==> src/rtl/alu_pipelined.sv <==
// rtl/alu_pipelined.sv - handshaked ALU (Plasma MIPS decode) with iterative shift-add MULTU
module alu_pipelined #(
   parameter int WIDTH = 32,
   parameter int SHW   = $clog2(WIDTH)
) (
   input  logic             clk,
   input  logic             reset,
   input  logic             in_valid,
   output logic             in_ready,
   input  logic [5:0]       opcode,
   input  logic [5:0]       func,
   input  logic [WIDTH-1:0] in1,
   input  logic [WIDTH-1:0] in2,
   output logic             out_valid,
   input  logic             out_ready,
   output logic [WIDTH-1:0] result,
   output logic [WIDTH-1:0] result_hi,
   output logic             readwrite,
   output logic             zero,
   output logic             illegal
);

   typedef enum logic [1:0] {IDLE, EXEC, DONE} state_t;

   state_t           state, state_next;
   logic             accept;
   logic             is_mult;
   logic             last_iter;
   logic             cmp_eq, cmp_ne, slt_s, slt_u;
   logic [WIDTH-1:0] alu_res;
   logic             alu_rw, alu_zero, alu_ill;
   logic [WIDTH-1:0] mcand, prod_hi, prod_lo;
   logic [SHW-1:0]   count;
   logic [WIDTH:0]   step_sum;
   logic [WIDTH-1:0] step_hi, step_lo;

   always_ff @(posedge clk) begin
      if (reset) state <= IDLE;
      else       state <= state_next;
   end

   always_comb begin
      state_next = state;
      case (state)
         IDLE: if (accept) state_next = is_mult ? EXEC : DONE;
         EXEC: if (last_iter) state_next = DONE;
         DONE: begin
            if (out_ready) begin
               if (accept) state_next = is_mult ? EXEC : DONE;
               else        state_next = IDLE;
            end
         end
         default: state_next = IDLE;
      endcase
   end

   always_comb begin
      in_ready  = (state == IDLE) | ((state == DONE) & out_ready);
      out_valid = (state == DONE);
      accept    = in_valid & in_ready;
   end

   assign slt_s = ($signed(in1) < $signed(in2));
   assign slt_u = (in1 < in2);

   always_comb begin
      alu_res = '0;
      alu_rw  = 1'b0;
      alu_ill = 1'b0;
      is_mult = 1'b0;
      cmp_eq  = 1'b0;
      cmp_ne  = 1'b0;
      case (opcode)
         6'b000000: begin
            alu_rw = 1'b1;
            case (func)
               6'b100000, 6'b100001: alu_res = in1 + in2;
               6'b100010, 6'b100011: alu_res = in1 - in2;
               6'b100100: alu_res = in1 & in2;
               6'b100101: alu_res = in1 | in2;
               6'b100110: alu_res = in1 ^ in2;
               6'b100111: alu_res = ~(in1 | in2);
               6'b101010: alu_res = {{(WIDTH-1){1'b0}}, slt_s};
               6'b101011: alu_res = {{(WIDTH-1){1'b0}}, slt_u};
               6'b000100: alu_res = in2 << in1[SHW-1:0];
               6'b000110: alu_res = in2 >> in1[SHW-1:0];
               6'b000111: alu_res = $signed(in2) >>> in1[SHW-1:0];
               6'b011001: is_mult = 1'b1;
               default: begin
                  alu_rw  = 1'b0;
                  alu_ill = 1'b1;
               end
            endcase
         end
         6'b100011: begin alu_res = in1 + in2; alu_rw = 1'b1; end
         6'b101011: alu_res = in1 + in2;
         6'b000100: begin alu_res = in1 - in2; cmp_eq = 1'b1; end
         6'b000101: begin alu_res = in1 - in2; cmp_ne = 1'b1; end
         default:   alu_ill = 1'b1;
      endcase
      if (alu_ill)     alu_zero = 1'b0;
      else if (cmp_eq) alu_zero = (in1 == in2);
      else if (cmp_ne) alu_zero = (in1 != in2);
      else             alu_zero = (alu_res == '0);
   end

   // One shift-add step: add multiplicand into the high half, then shift {hi,lo} right.
   assign step_sum  = {1'b0, prod_hi} + (prod_lo[0] ? {1'b0, mcand} : {(WIDTH+1){1'b0}});
   assign step_hi   = step_sum[WIDTH:1];
   assign step_lo   = {step_sum[0], prod_lo[WIDTH-1:1]};
   assign last_iter = (state == EXEC) && (count == SHW'(WIDTH-1));

   always_ff @(posedge clk) begin
      if (reset) begin
         result    <= '0;
         result_hi <= '0;
         readwrite <= 1'b0;
         zero      <= 1'b0;
         illegal   <= 1'b0;
         mcand     <= '0;
         prod_hi   <= '0;
         prod_lo   <= '0;
         count     <= '0;
      end else if (accept) begin
         if (is_mult) begin
            mcand   <= in1;
            prod_lo <= in2;
            prod_hi <= '0;
            count   <= '0;
         end else begin
            result    <= alu_res;
            result_hi <= '0;
            readwrite <= alu_rw;
            zero      <= alu_zero;
            illegal   <= alu_ill;
         end
      end else if (state == EXEC) begin
         prod_hi <= step_hi;
         prod_lo <= step_lo;
         count   <= count + 1'b1;
         if (last_iter) begin
            result    <= step_lo;
            result_hi <= step_hi;
            readwrite <= 1'b1;
            zero      <= (step_lo == '0);
            illegal   <= 1'b0;
         end
      end
   end

endmodule

==> config.mk <==
export PLATFORM = ihp-sg13g2
export DESIGN_NAME = alu_pipelined
export DESIGN_NICKNAME = d
export VERILOG_FILES = /design/src/rtl/alu_pipelined.sv
export SDC_FILE = /design/constraint.sdc
export NUM_CORES = 1
export LEC_CHECK = 0
export CAP_MARGIN = 40
export CORE_MARGIN = 20
export CORE_UTILIZATION = 25
export CTS_CLUSTER_DIAMETER = 50
export DETAILED_ROUTE_END_ITERATION = 16
export DONT_BUFFER_PORTS = 1
export GPL_ROUTABILITY_DRIVEN = 0
export SLEW_MARGIN = 25
export SYNTH_ARGS = -nofsm -noshare
export SYNTH_HDL_FRONTEND = slang
export SYNTH_SLANG_ARGS = --single-unit
==> constraint.sdc <==
create_clock -name clk -period 2.75 [get_ports clk]
set_input_delay 0.1375 -clock clk [delete_from_list [all_inputs] [get_ports clk]]
set_output_delay 0.1375 -clock clk [all_outputs]
set_load 0.01 [all_outputs]
-- Word-level counts from Yosys, hierarchy flattened
Index checks and enable logic that the tools add are counted.
Widths: inputs -> output; s select.
- logic and storage cells: 120
- output and inout bits: 69
- input bits: 80
- bits in registers: 170
- $lt $le $gt $ge: 2
- shift-type cells: 3
- multiplexer cells: 49
- bitwise logic cells: 7
- equality and inequality tests: 28
- reductions and logical operators: 17
- add/sub/neg operators: 4
- operators by type and width (operator ; count):
    $mux 32 ; 15
    $pmux 32 s11 ; 1
    $pmux 32 s3 ; 1
    $eq 6x6->1 const B ; 12
    $logic_not 32->1 ; 2
    $lt 32x32->1 ; 2
    $add 32x32->33 ; 1
    $add 32x32->32 ; 1
    $and 32x32->32 ; 1
    $eq 32x32->1 ; 1
    $ne 32x32->1 ; 1
    $not 32->32 ; 1
    $or 32x32->32 ; 1
    $shl 32x5->32 ; 1
    $shr 32x5->32 ; 1
    $sshr 32x5->32 ; 1
    $sub 32x32->32 ; 1
    $xor 32x32->32 ; 1
    $eq 6x3->1 const B ; 5
    $mux 1 ; 21
    $mux 5 ; 3
    $reduce_or 14->1 ; 1
    $mux 2 ; 5
    $reduce_or 2->1 ; 4
    other kinds (18) ; 26

-- Longest topological paths before layout
Gate-level depths: netlist of run 1.
- word-level depth: 10
- mapped depth: 20
- mapped depth without buffers: 14

-- Worst setup path after synthesis of run 1
Ideal clock, no wire load.
- path kind: in2reg
- start: in in1[1]
- end: reg zero
- setup slack: 0.247 ns
- library setup time: 0.117 ns
- stages on the path: 17
- buffers on the path: 5
- arrival: 2.386 ns
- required time: 2.633 ns
- cells stage by stage: buf_4 > buf_8 > buf_4 > buf_2 > buf_2 > mux4_1 > mux2_1 > mux4_1 > a221oi_1 > nor2_1 > a221oi_1 > nand2_1 > or4_1 > nor4_1 > nand4_1 > nor4_2 > a21o_1
- longest elaborated chain between the ends: 10
- elaborated cells on any way between the ends: 21
- those cells by class: add/sub (2); order compare (2); eq/ne (2); shift (3); mux (7); bitwise (4); reduce/logical (1)
- ends and longest elaborated chain (element ; RTL line ; RTL):
    start, declared ; 12 ; input logic [WIDTH-1:0] in1,
    branches (longest 6 deep; another with $sub 32x32->32) ; -- ;
    $mux 1 (*) ; 102 ; else if (cmp_eq) alu_zero = (in1 == in2);
    $mux 1 (*) ; 101 ; if (alu_ill) alu_zero = 1'b0;
    $mux 1 (*) ; 125 ; if (is_mult) begin
    $mux 1 (*) ; 124 ; end else if (accept) begin
    end signal, assigned ; 134 ; zero <= alu_zero;
    end signal, assigned ; 145 ; zero <= (step_lo == '0);
    end, declared ; 19 ; output logic zero,
Mark *: on every way between the ends. The select of a mux whose other input is x is not followed.
A chain may end at the register's enable or synchronous reset.

-- Final worst setup path of run 1
- start: in in1[12]
- end: reg zero
Same word-level chain as after synthesis.

==> out/results.ini, run 1 <==
[global_routing]
grt_pass1_vias=21700
grt_pass1_wl_mm=170
grt_max_degree=152
antenna_found_initial=4
overflow=0
grt_use_total_pct=8.04

[sta]
fin_crit_sh_pct=96.8
finClkSkew_ns=0.0160
hold_ws_ns=-0.0541
tightest_slew_ns=0.512
fmax_ghz=0.376
drv_fanout=1
slew_headroom_pct=79.6
hold_violations=42
fin_tns_setup_ns=0
period_needed_ns=2.66
setup_viol=0
finalMaxSlewViolations=0

[synthesis]
synth.avg_cell_area_um2=12.3
ys_types=36
yosys.area.top_type=dfrbpq_1
synth_area_mm2=0.0379
syn_inst=3087
yosys_warnings=1
ys_seq_elements=170
synth.yosys.seq_area_share_pct=22.0
ys_top_cells_by_area=dfrbpq_1 22%, mux4_1 8.0%, nand2_1 7.8%
synth_top_area_share_pct=22.0

[run_status]
status=complete, but fails checks
violations=negative hold slack, max-fanout violations

[die]
fp.dieW_um=430
start_util_pct=25.3
io-pin-count=149
dieHeight_um=430
core-area_mm2=0.150
die-area_mm2=0.185
n_tap_cell=0
row_count=102

[place]
port_buffers=0
hpwl_mm=91.7
dpl.cell_count=3038

[routing]
ant_nets=0
drt_iter0_markers=1675
via_per_inst=7.25
drt_pass1_iterations=5
wire_per_inst_um=37.8
wl_mm=119
route.detailed.drc=0
via_count=22800

[final_layout]
finalNonFillerCells=3151
nets=3200
drive_above_1_share_pct=2.69
area_growth_pct=5.74

[clocking]
cts_tree=done
cts_made_buffers=49
htreeDepth=5
cts-root-buf=buf_16
insertion_delay_ns=0.30
cts.path.max_buffers=3
numClockSinks=170
clk_pin_slew_ns=0.02

[run]
maxCapViolations=0

[setup_path]
worst_setup_path_start_kind=input pin
path_max_fanout=13
worstPathRequired_ns=2.92
crit_arrival_ns=2.84
crit_path_end_kind=register
worstSetupPathType=in2reg

[power]
peakVddDrop_mv=6.52
p_leak_nw=7020
powerDensity_mw_per_mm2=208

[hold_path]
hold_class=in2reg

[logic make-up (layout without fill, tap and decap cells)]
kind of cell / Yosys count / count (layout) / share of synthesized area (%)
flops: 170 / 170 / 22.0
compound gates: 853 / 853 / 22.7
xor+xnor: 142 / 142 / 5.43
other cells: 1 / 193 / 0.0191
buf+inv: 517 / 389 / 10.6
simple gates: 1256 / 1256 / 28.0
mux: 148 / 148 / 11.3
[through the flow]
| step | utilization, % | setup slack [ns] | power [mW] | area, um^2 | hold WS, ns |
|---|---|---|---|---|---|
| final | 26.7 | 0.0887 | 8.36 | 40100 | -0.0541 |
| after global routing | 26.6 | -0.0516 | 8.62 | 40000 | 0.00256 |
| after CTS | 26.5 | 0.0998 | 8.33 | 39700 | 0.000758 |
| after detailed placement | 24.8 | -0.108 | 4.69 | 37200 | 0.263 |
| after global placement | 24.8 | -0.0543 | 4.68 | 37200 | 0.263 |
| after floorplan | - | 0.247 | 4.61 | 39200 | 0.273 |
[where the power goes]
part           total [mW]  internal [mW]  switching, mW
Clock                3.63           2.59           1.03
Sequential           3.44           3.40         0.0369
Combinational        1.29          0.553          0.738
[routing by layer]
layer,share of wire [%],GRT usage [%],up-vias,wire [um]
Metal5,1.6,0.272,-,1890
Metal4,5.3,0.151,74,6280
Metal3,49,14.4,1075,57900
Metal2,45,17.5,10800,53100
Metal1,-,-,10900,-
[final cells by class]
type / instances / area, um^2
flip-flops and latches: 170 / 8330
clock buffers: 49 / 2220
diodes: 23 / 125
tie cells: 170 / 1230
clock inverters: 10 / 54.4
inverters: 73 / 397
multi-input cells: 2399 / 25600
repair buffers: 257 / 2140
fillers: 10400 / 110000
[what timing repair did]
action,in CTS,in global routing
hold endpoints to repair,14,10
resized for setup,0,7
setup buffers,0,7
hold buffers,14,10
endpoints found under the setup margin,0,20
[worst max-delay path, stage by stage]
cell	delay, ns
xor2_1	0.22
and4_1	0.27
and3_1	0.23
and3_1	0.15
nand3_1	0.25
nand4_1	0.14
nand4_1	0.13
nand2_1	0.14
mux2_1	0.14
o21ai_1	0.18
nor4_1	0.35
nand4_1	0.22
nor4_2	0.15
a21o_1	0.13
[synth_stat cells, drive strengths merged]
cell    number
mux4        80
o21ai      306
tiehi        1
and2        57
xor2        59
nand3b      20
nand2      409
or3         16
a22oi       95
dfrbpq     170
a21o        58
nor2b       46
or4         15
or2         36
nor3        70
inv         73
nand4       50
buf        444
nand2b      56
nor2       313
a221oi      88
and3        16
nor4        40
nand3      102
xnor2       83
and4        10
mux2        68
a21oi      306
[cells in the final DEF, fill, tap and decap left out, types with 57 or more instances in the layout]
master,instances
and2_1,57
inv_1,83
xnor2_1,83
mux2_1,68
tiehi,170
mux4_1,80
buf_1,212
nor2_1,312
nand2_1,409
a21o_1,58
o21ai_1,306
a21oi_1,302
dfrbpq_1,170
nor3_1,67
xor2_1,59
a22oi_1,95
nand3_1,102
a221oi_1,88
[flip-flops by register name (all words and copies together) (netlist names)]
signal / count
mcand: 32
prod_hi: 32
prod_lo: 32
result: 32
result_hi: 32
count: 5
state: 2
illegal: 1
readwrite: 1
zero: 1
[worst paths after layout]
kind,start,end,slack (ns),depth (start not counted)
hold / removal,reset,state[1],-0.05,1
hold reg to reg,mcand[25],mcand[25],0.30,2
setup reg to reg,prod_hi[7],prod_hi[29],0.12,17
setup / recovery,in1[12],zero,0.09,14
No activity file was read; power rests on OpenSTA's default activity.
==> run 2, diff against run 1 <==
CORE_MARGIN = unset   (was 20)
RECOVER_POWER = 100   (was unset)
==> run 2 against run 1 <==
Net effect:
- the run still ends with negative hold slack, max-fanout violations unresolved
- clock-buffer cell count stayed put
- wire length is 0.88% lower
- cell count is 0.89% lower
- clock skew is 0.0052 ns lower
- combinational power hardly changed
- critical endpoint unchanged
- total power is 0.35% lower
==> out/results.ini, run 2 (synthesis results as in run 1) <==
[run_status]
status=complete, but fails checks
violations=negative hold slack, max-fanout violations

[final_layout]
multi_input_area_mm2=0.0256  ; -0.11%
final_util_pct=26.6  ; -0.15 points
layout_common_cells=408 x nand2_1, 312 x nor2_1, 306 x o21ai_1
nFillCells=10500  ; +1.1%
final_area_mm2=0.0399  ; -0.57%
area_growth_pct=5.14
drive_above_1_share_pct=2.50  ; -0.19 points
seqCellArea_mm2=0.00833  ; about the same
antennaDiodeCount=0  ; -100%
final_common_cell=nand2_1
nets=3195  ; -0.16%
finalNonFillerCells=3123  ; -0.89%

[setup_path]
r2r_slack_ns=0.16  ; +0.04 ns
worst_setup_path_start_kind=input pin
startpoint=in1[2]
worstPathRequired_ns=2.93  ; about the same
path_max_fanout=75  ; +62
r2r_cells=16  ; -1
cp_common_cell=nand4_1
crit_arrival_ns=2.79  ; -0.05 ns
endpoint=zero
worstSetupPathType=in2reg
crit_path_end_kind=register
r2r_start=mcand[8]
critical_path.cell_chain=inv_1 -> buf_1 -> nor2_1 -> a21oi_1 -> xnor2_1 -> a221oi_1 -> and4_1 -> o21ai_1 -> nor3_1 -> nand4_1 -> or4_1 -> nor4_1 -> nand4_1 -> nor4_2 -> a21o_1
rr_endpoint=prod_hi[29]
slowest_delay_ns=0.27  ; -0.08 ns
cp_slowest_cell=buf_1

[global_routing]
grt_pass1_wl_mm=169  ; -0.58%
grt_max_degree=152  ; unchanged
grt_pass1_vias=21600  ; -0.33%
overflow=0  ; unchanged
grt_use_total_pct=8.21  ; +0.17 points
antenna_found_initial=5  ; +1

[die]
io-pin-count=149  ; unchanged
die-area_mm2=0.180  ; -2.3%
n_tap_cell=0  ; unchanged
core-area_mm2=0.150  ; unchanged
start_util_pct=25.3  ; unchanged
dieHeight_um=425  ; -1.2%
row_count=102  ; unchanged
fp.dieW_um=425  ; -1.2%

[sta]
finClkSkew_ns=0.0107  ; -0.00522 ns
hold_ws_ns=-0.0475  ; +0.00664 ns
period_needed_ns=2.62  ; -0.0443 ns
setup_viol=0  ; unchanged
finalMaxSlewViolations=0  ; unchanged
slew_headroom_pct=79.1  ; -0.47 points
drv_fanout=1  ; unchanged
fin_tns_setup_ns=0  ; unchanged
fin_crit_sh_pct=95.2  ; -1.6 points
hold_violations=89  ; +110%
finalWorstSetupSlack_ns=0.133  ; +0.0443 ns
fmax_ghz=0.382  ; +1.7%
tightest_slew_ns=0.524  ; +0.0118 ns

[routing]
route.detailed.drc=0  ; unchanged
ant_nets=0  ; unchanged
drt_pass1_iterations=5  ; unchanged
drt_iter0_markers=2004  ; +20%
via_count=22800  ; -0.061%
via_per_inst=7.31  ; +0.83%
wire_per_inst_um=37.8  ; about the same
wl_mm=118  ; -0.88%

[hold_path]
hp-start=reset
hold_class=in2reg

[place]
hpwl_mm=90.9  ; -0.93%
dpl_cell_area_mm2=0.0372  ; about the same
dpl.cell_count=3035  ; -0.099%
pre_cts_slack_ns=-0.126  ; -0.0184 ns
port_buffers=0  ; unchanged

[clocking]
cts_tree=done
clk_pin_slew_ns=0.02  ; about the same
cts_made_buffers=49  ; unchanged
insertion_delay_ns=0.30  ; about the same
numClockSinks=170  ; unchanged
cts.path.max_buffers=3  ; unchanged
cts-root-buf=buf_16
htreeDepth=5  ; unchanged

[power]
powerDensity_mw_per_mm2=209  ; +0.22%
total_power_mw=8.33  ; -0.35%
p_leak_nw=7000  ; -0.25%
peakVddDrop_mv=6.69  ; +2.6%

[run]
maxCapViolations=0  ; unchanged

==> run 2: metal layers <==
metal	global-route usage [%]	routed length (um)	vias up
Metal2	17.9	51300	10700
Metal5	0.0607	1170	-
Metal4	0.309	7940	87
Metal3	14.8	57700	1188
Metal1	-	-	10900
==> run 2: what timing repair did <==
item                       CTS  global route
setup endpoints to repair    0            17
resized for setup            0             4
setup buffers                0             7
hold endpoints to repair    22             0
hold buffers                22             0
==> run 2: cell type report <==
type                            count  area share [%]
Tie cell                          170            3.09
Clock inverter                     10           0.136
Multi-Input combinational cell   2399            64.1
Timing Repair Buffer              252            5.18
Inverter                           73           0.996
Clock buffer                       49            5.57
Sequential cell                   170            20.9
==> run 2: worst min-delay path by stage <==
stage | end | slack (ns) | cells after the start
floorplan | readwrite | 0.27 | 2
global placement | mcand[30] | 0.26 | 2
detailed placement | mcand[30] | 0.27 | 2
CTS | state[0] | 0.003 | 2
global route | mcand[11] | 0.01 | 2
finish | state[1] | -0.05 | 1
==> run 2: worst max-delay path: cells and delay by family <==
family / cells / cell delay [ns]
XOR/XNOR: 1 / 0.14
AND/OR/NAND/NOR: 8 / 1.44
AO/OA/AOI/OAI: 4 / 0.66
buffers and inverters: 2 / 0.40
==> run 2: where the power goes <==
group          switching [mW]  internal, mW
sequential             0.0351          3.40
clock                    1.01          2.59
combinational           0.733         0.551
total                    1.78          6.55
==> run 3, diff against run 2 <==
==> constraint.sdc (replaced) <==
create_clock -name clk -period 2.75 [get_ports clk]
set_input_delay 0.55 -clock clk [delete_from_list [all_inputs] [get_ports clk]]
set_output_delay 0.55 -clock clk [all_outputs]
set_load 0.01 [all_outputs]
==> run 3 against run 2 <==
Net effect:
- the run ends with max-fanout violations unresolved
- clock-buffer cell count stayed put
- cell area is 3.4% higher
- first-iteration DRC count decreased by 3.8%
- cell count grew 5.7%
- critical endpoint unchanged
==> out/results.ini, run 3 (synthesis results as in run 1) <==
[run_status]
status=complete, but fails checks
violations=max-fanout violations

[place]
port_buffers=0  ; unchanged
hpwl_mm=93.1  ; +2.4%
pre_cts_slack_ns=-0.265  ; -0.139 ns

[final_layout]
area_growth_pct=8.73
drive_above_1_share_pct=3.42  ; +0.92 points
nFillCells=10400  ; -0.89%
antennaDiodeCount=0  ; unchanged
nets=3374  ; +5.6%
final_common_cell=nand2_1
layout_common_cells=407 x nand2_1, 393 x buf_1, 312 x nor2_1

[clocking]
cts_made_buffers=49  ; unchanged
cts.path.max_buffers=3  ; unchanged
clk_pin_slew_ns=0.02  ; about the same
cts-root-buf=buf_16
htreeDepth=5  ; unchanged
numClockSinks=170  ; unchanged
cts_tree=done
insertion_delay_ns=0.30  ; about the same
hold_buffers=0  ; -100%

[sta]
fmax_ghz=0.380  ; -0.60%
hold_violations=0  ; -100%
finClkSkew_ns=0.0110  ; +0.000293 ns
period_needed_ns=2.63  ; +0.0159 ns
fin_crit_sh_pct=95.7  ; +0.58 points
finalWorstSetupSlack_ns=0.117  ; -0.0159 ns
drv_fanout=1  ; unchanged
slew_headroom_pct=82.6  ; +3.5 points
finalMaxSlewViolations=0  ; unchanged
setup_viol=0  ; unchanged
tightest_slew_ns=0.436  ; -0.0882 ns

[routing]
wl_mm=120  ; +1.7%
via_count=23400  ; +2.4%
drt_iter0_markers=1928  ; -3.8%
route.detailed.drc=0  ; unchanged
via_per_inst=7.08  ; -3.1%
drt_pass1_iterations=5  ; unchanged
ant_nets=0  ; unchanged
wire_per_inst_um=36.4  ; -3.8%

[setup_path]
path_max_fanout=24  ; -68%
r2r_start=mcand[8]
worstSetupPathType=in2reg
crit_path_end_kind=register
crit_arrival_ns=2.81  ; +0.02 ns
startpoint=in2[8]
worst_setup_path_start_kind=input pin
worstPathRequired_ns=2.93  ; about the same

[power]
total_power_mw=8.41  ; +1.0%
powerDensity_mw_per_mm2=204  ; -2.3%
p_leak_nw=6940  ; -0.84%
peakVddDrop_mv=11.3  ; +69%

[hold_path]
hp-start=mcand[25]
hold_class=reg2reg

[global_routing]
grt_pass1_wl_mm=171  ; +1.5%
grt_use_total_pct=8.32  ; +0.11 points
antenna_found_initial=0  ; -5
overflow=0  ; unchanged
grt_pass1_vias=22100  ; +2.3%
grt_max_degree=152  ; unchanged

[die]
n_tap_cell=0  ; unchanged
die-area_mm2=0.180  ; unchanged
dieHeight_um=425  ; unchanged
io-pin-count=149  ; unchanged
fp.dieW_um=425  ; unchanged
row_count=102  ; unchanged
core-area_mm2=0.150  ; unchanged
start_util_pct=25.3  ; unchanged

[run]
maxCapViolations=0  ; unchanged

## run 3: cell count changes in the layout (fill, tap and decap cells not counted), sizes merged
| cell | delta |
|---|---|
| buf | +201 |
| dlygate4sd3 | -22 |
## run 3: worst max-delay path, stage by stage
cell	delay [ns]
a22oi_1	0.10
o21ai_1	0.15
a21o_1	0.17
a221oi_1	0.20
nand2b_2	0.17
nand4_1	0.19
nand4_1	0.10
nand3_1	0.16
buf_1	0.11
a221oi_1	0.12
buf_2	0.13
o21ai_1	0.08
a221oi_1	0.16
nand4_1	0.17
nor4_2	0.12
a21o_1	0.13
## run 3: routing by layer
| layer | share of wire [%] | global-route usage [%] | routed length (um) | vias to the layer above |
|---|---|---|---|---|
| Metal5 | 0.84 | 0.100 | 1010 | - |
| Metal4 | 6.3 | 0.334 | 7590 | 57 |
| Metal3 | 48 | 14.6 | 57900 | 1129 |
| Metal2 | 45 | 18.5 | 53500 | 11000 |
| Metal1 | - | - | - | 11200 |
## run 3: worst paths after layout
kind	to	slack, ns	cells past startpoint
max	zero	0.12	16
min	mcand[25]	0.31	2
max reg2reg	prod_hi[31]	0.13	17
min reg2reg	mcand[25]	0.31	2
## run 3: repair_timing
action,4_1_cts,5_1_grt
setup buffers,0,22
endpoints found under the setup margin,0,28
gates resized for setup,0,17
## run 3: per-stage QoR
stage | utilization, % | TNS [ns] | hold slack (ns) | instances | area [um^2]
floorplan | - | 0 | 0.278 | 3256 | 39200
global placement | 25.8 | -0.410 | 0.288 | 3221 | 38800
detailed placement | 25.8 | -0.682 | 0.312 | 3221 | 38800
CTS | 27.3 | 0 | 0.318 | 3280 | 41000
global route | 27.5 | -0.0490 | 0.317 | 3302 | 41200
finish | 27.5 | 0 | 0.310 | 3302 | 41200
## run 3: cell type report
| type | count | area, um^2 | share of cell area (%) |
|---|---|---|---|
| Tie cell | 170 | 1230 | 2.99 |
| Clock inverter | 10 | 54.4 | 0.132 |
| Clock buffer | 49 | 2220 | 5.39 |
| Sequential cell | 170 | 8330 | 20.2 |
| Timing Repair Buffer | 431 | 3320 | 8.05 |
| Inverter | 73 | 397 | 0.963 |
| Multi-Input combinational cell | 2399 | 25700 | 62.3 |
## run 3: report_power, final
group	total [mW]	internal (mW)	switching (mW)
registers	3.44	3.40	0.0362
clock network	3.62	2.59	1.02
logic	1.35	0.599	0.754
total	8.41	6.59	1.81
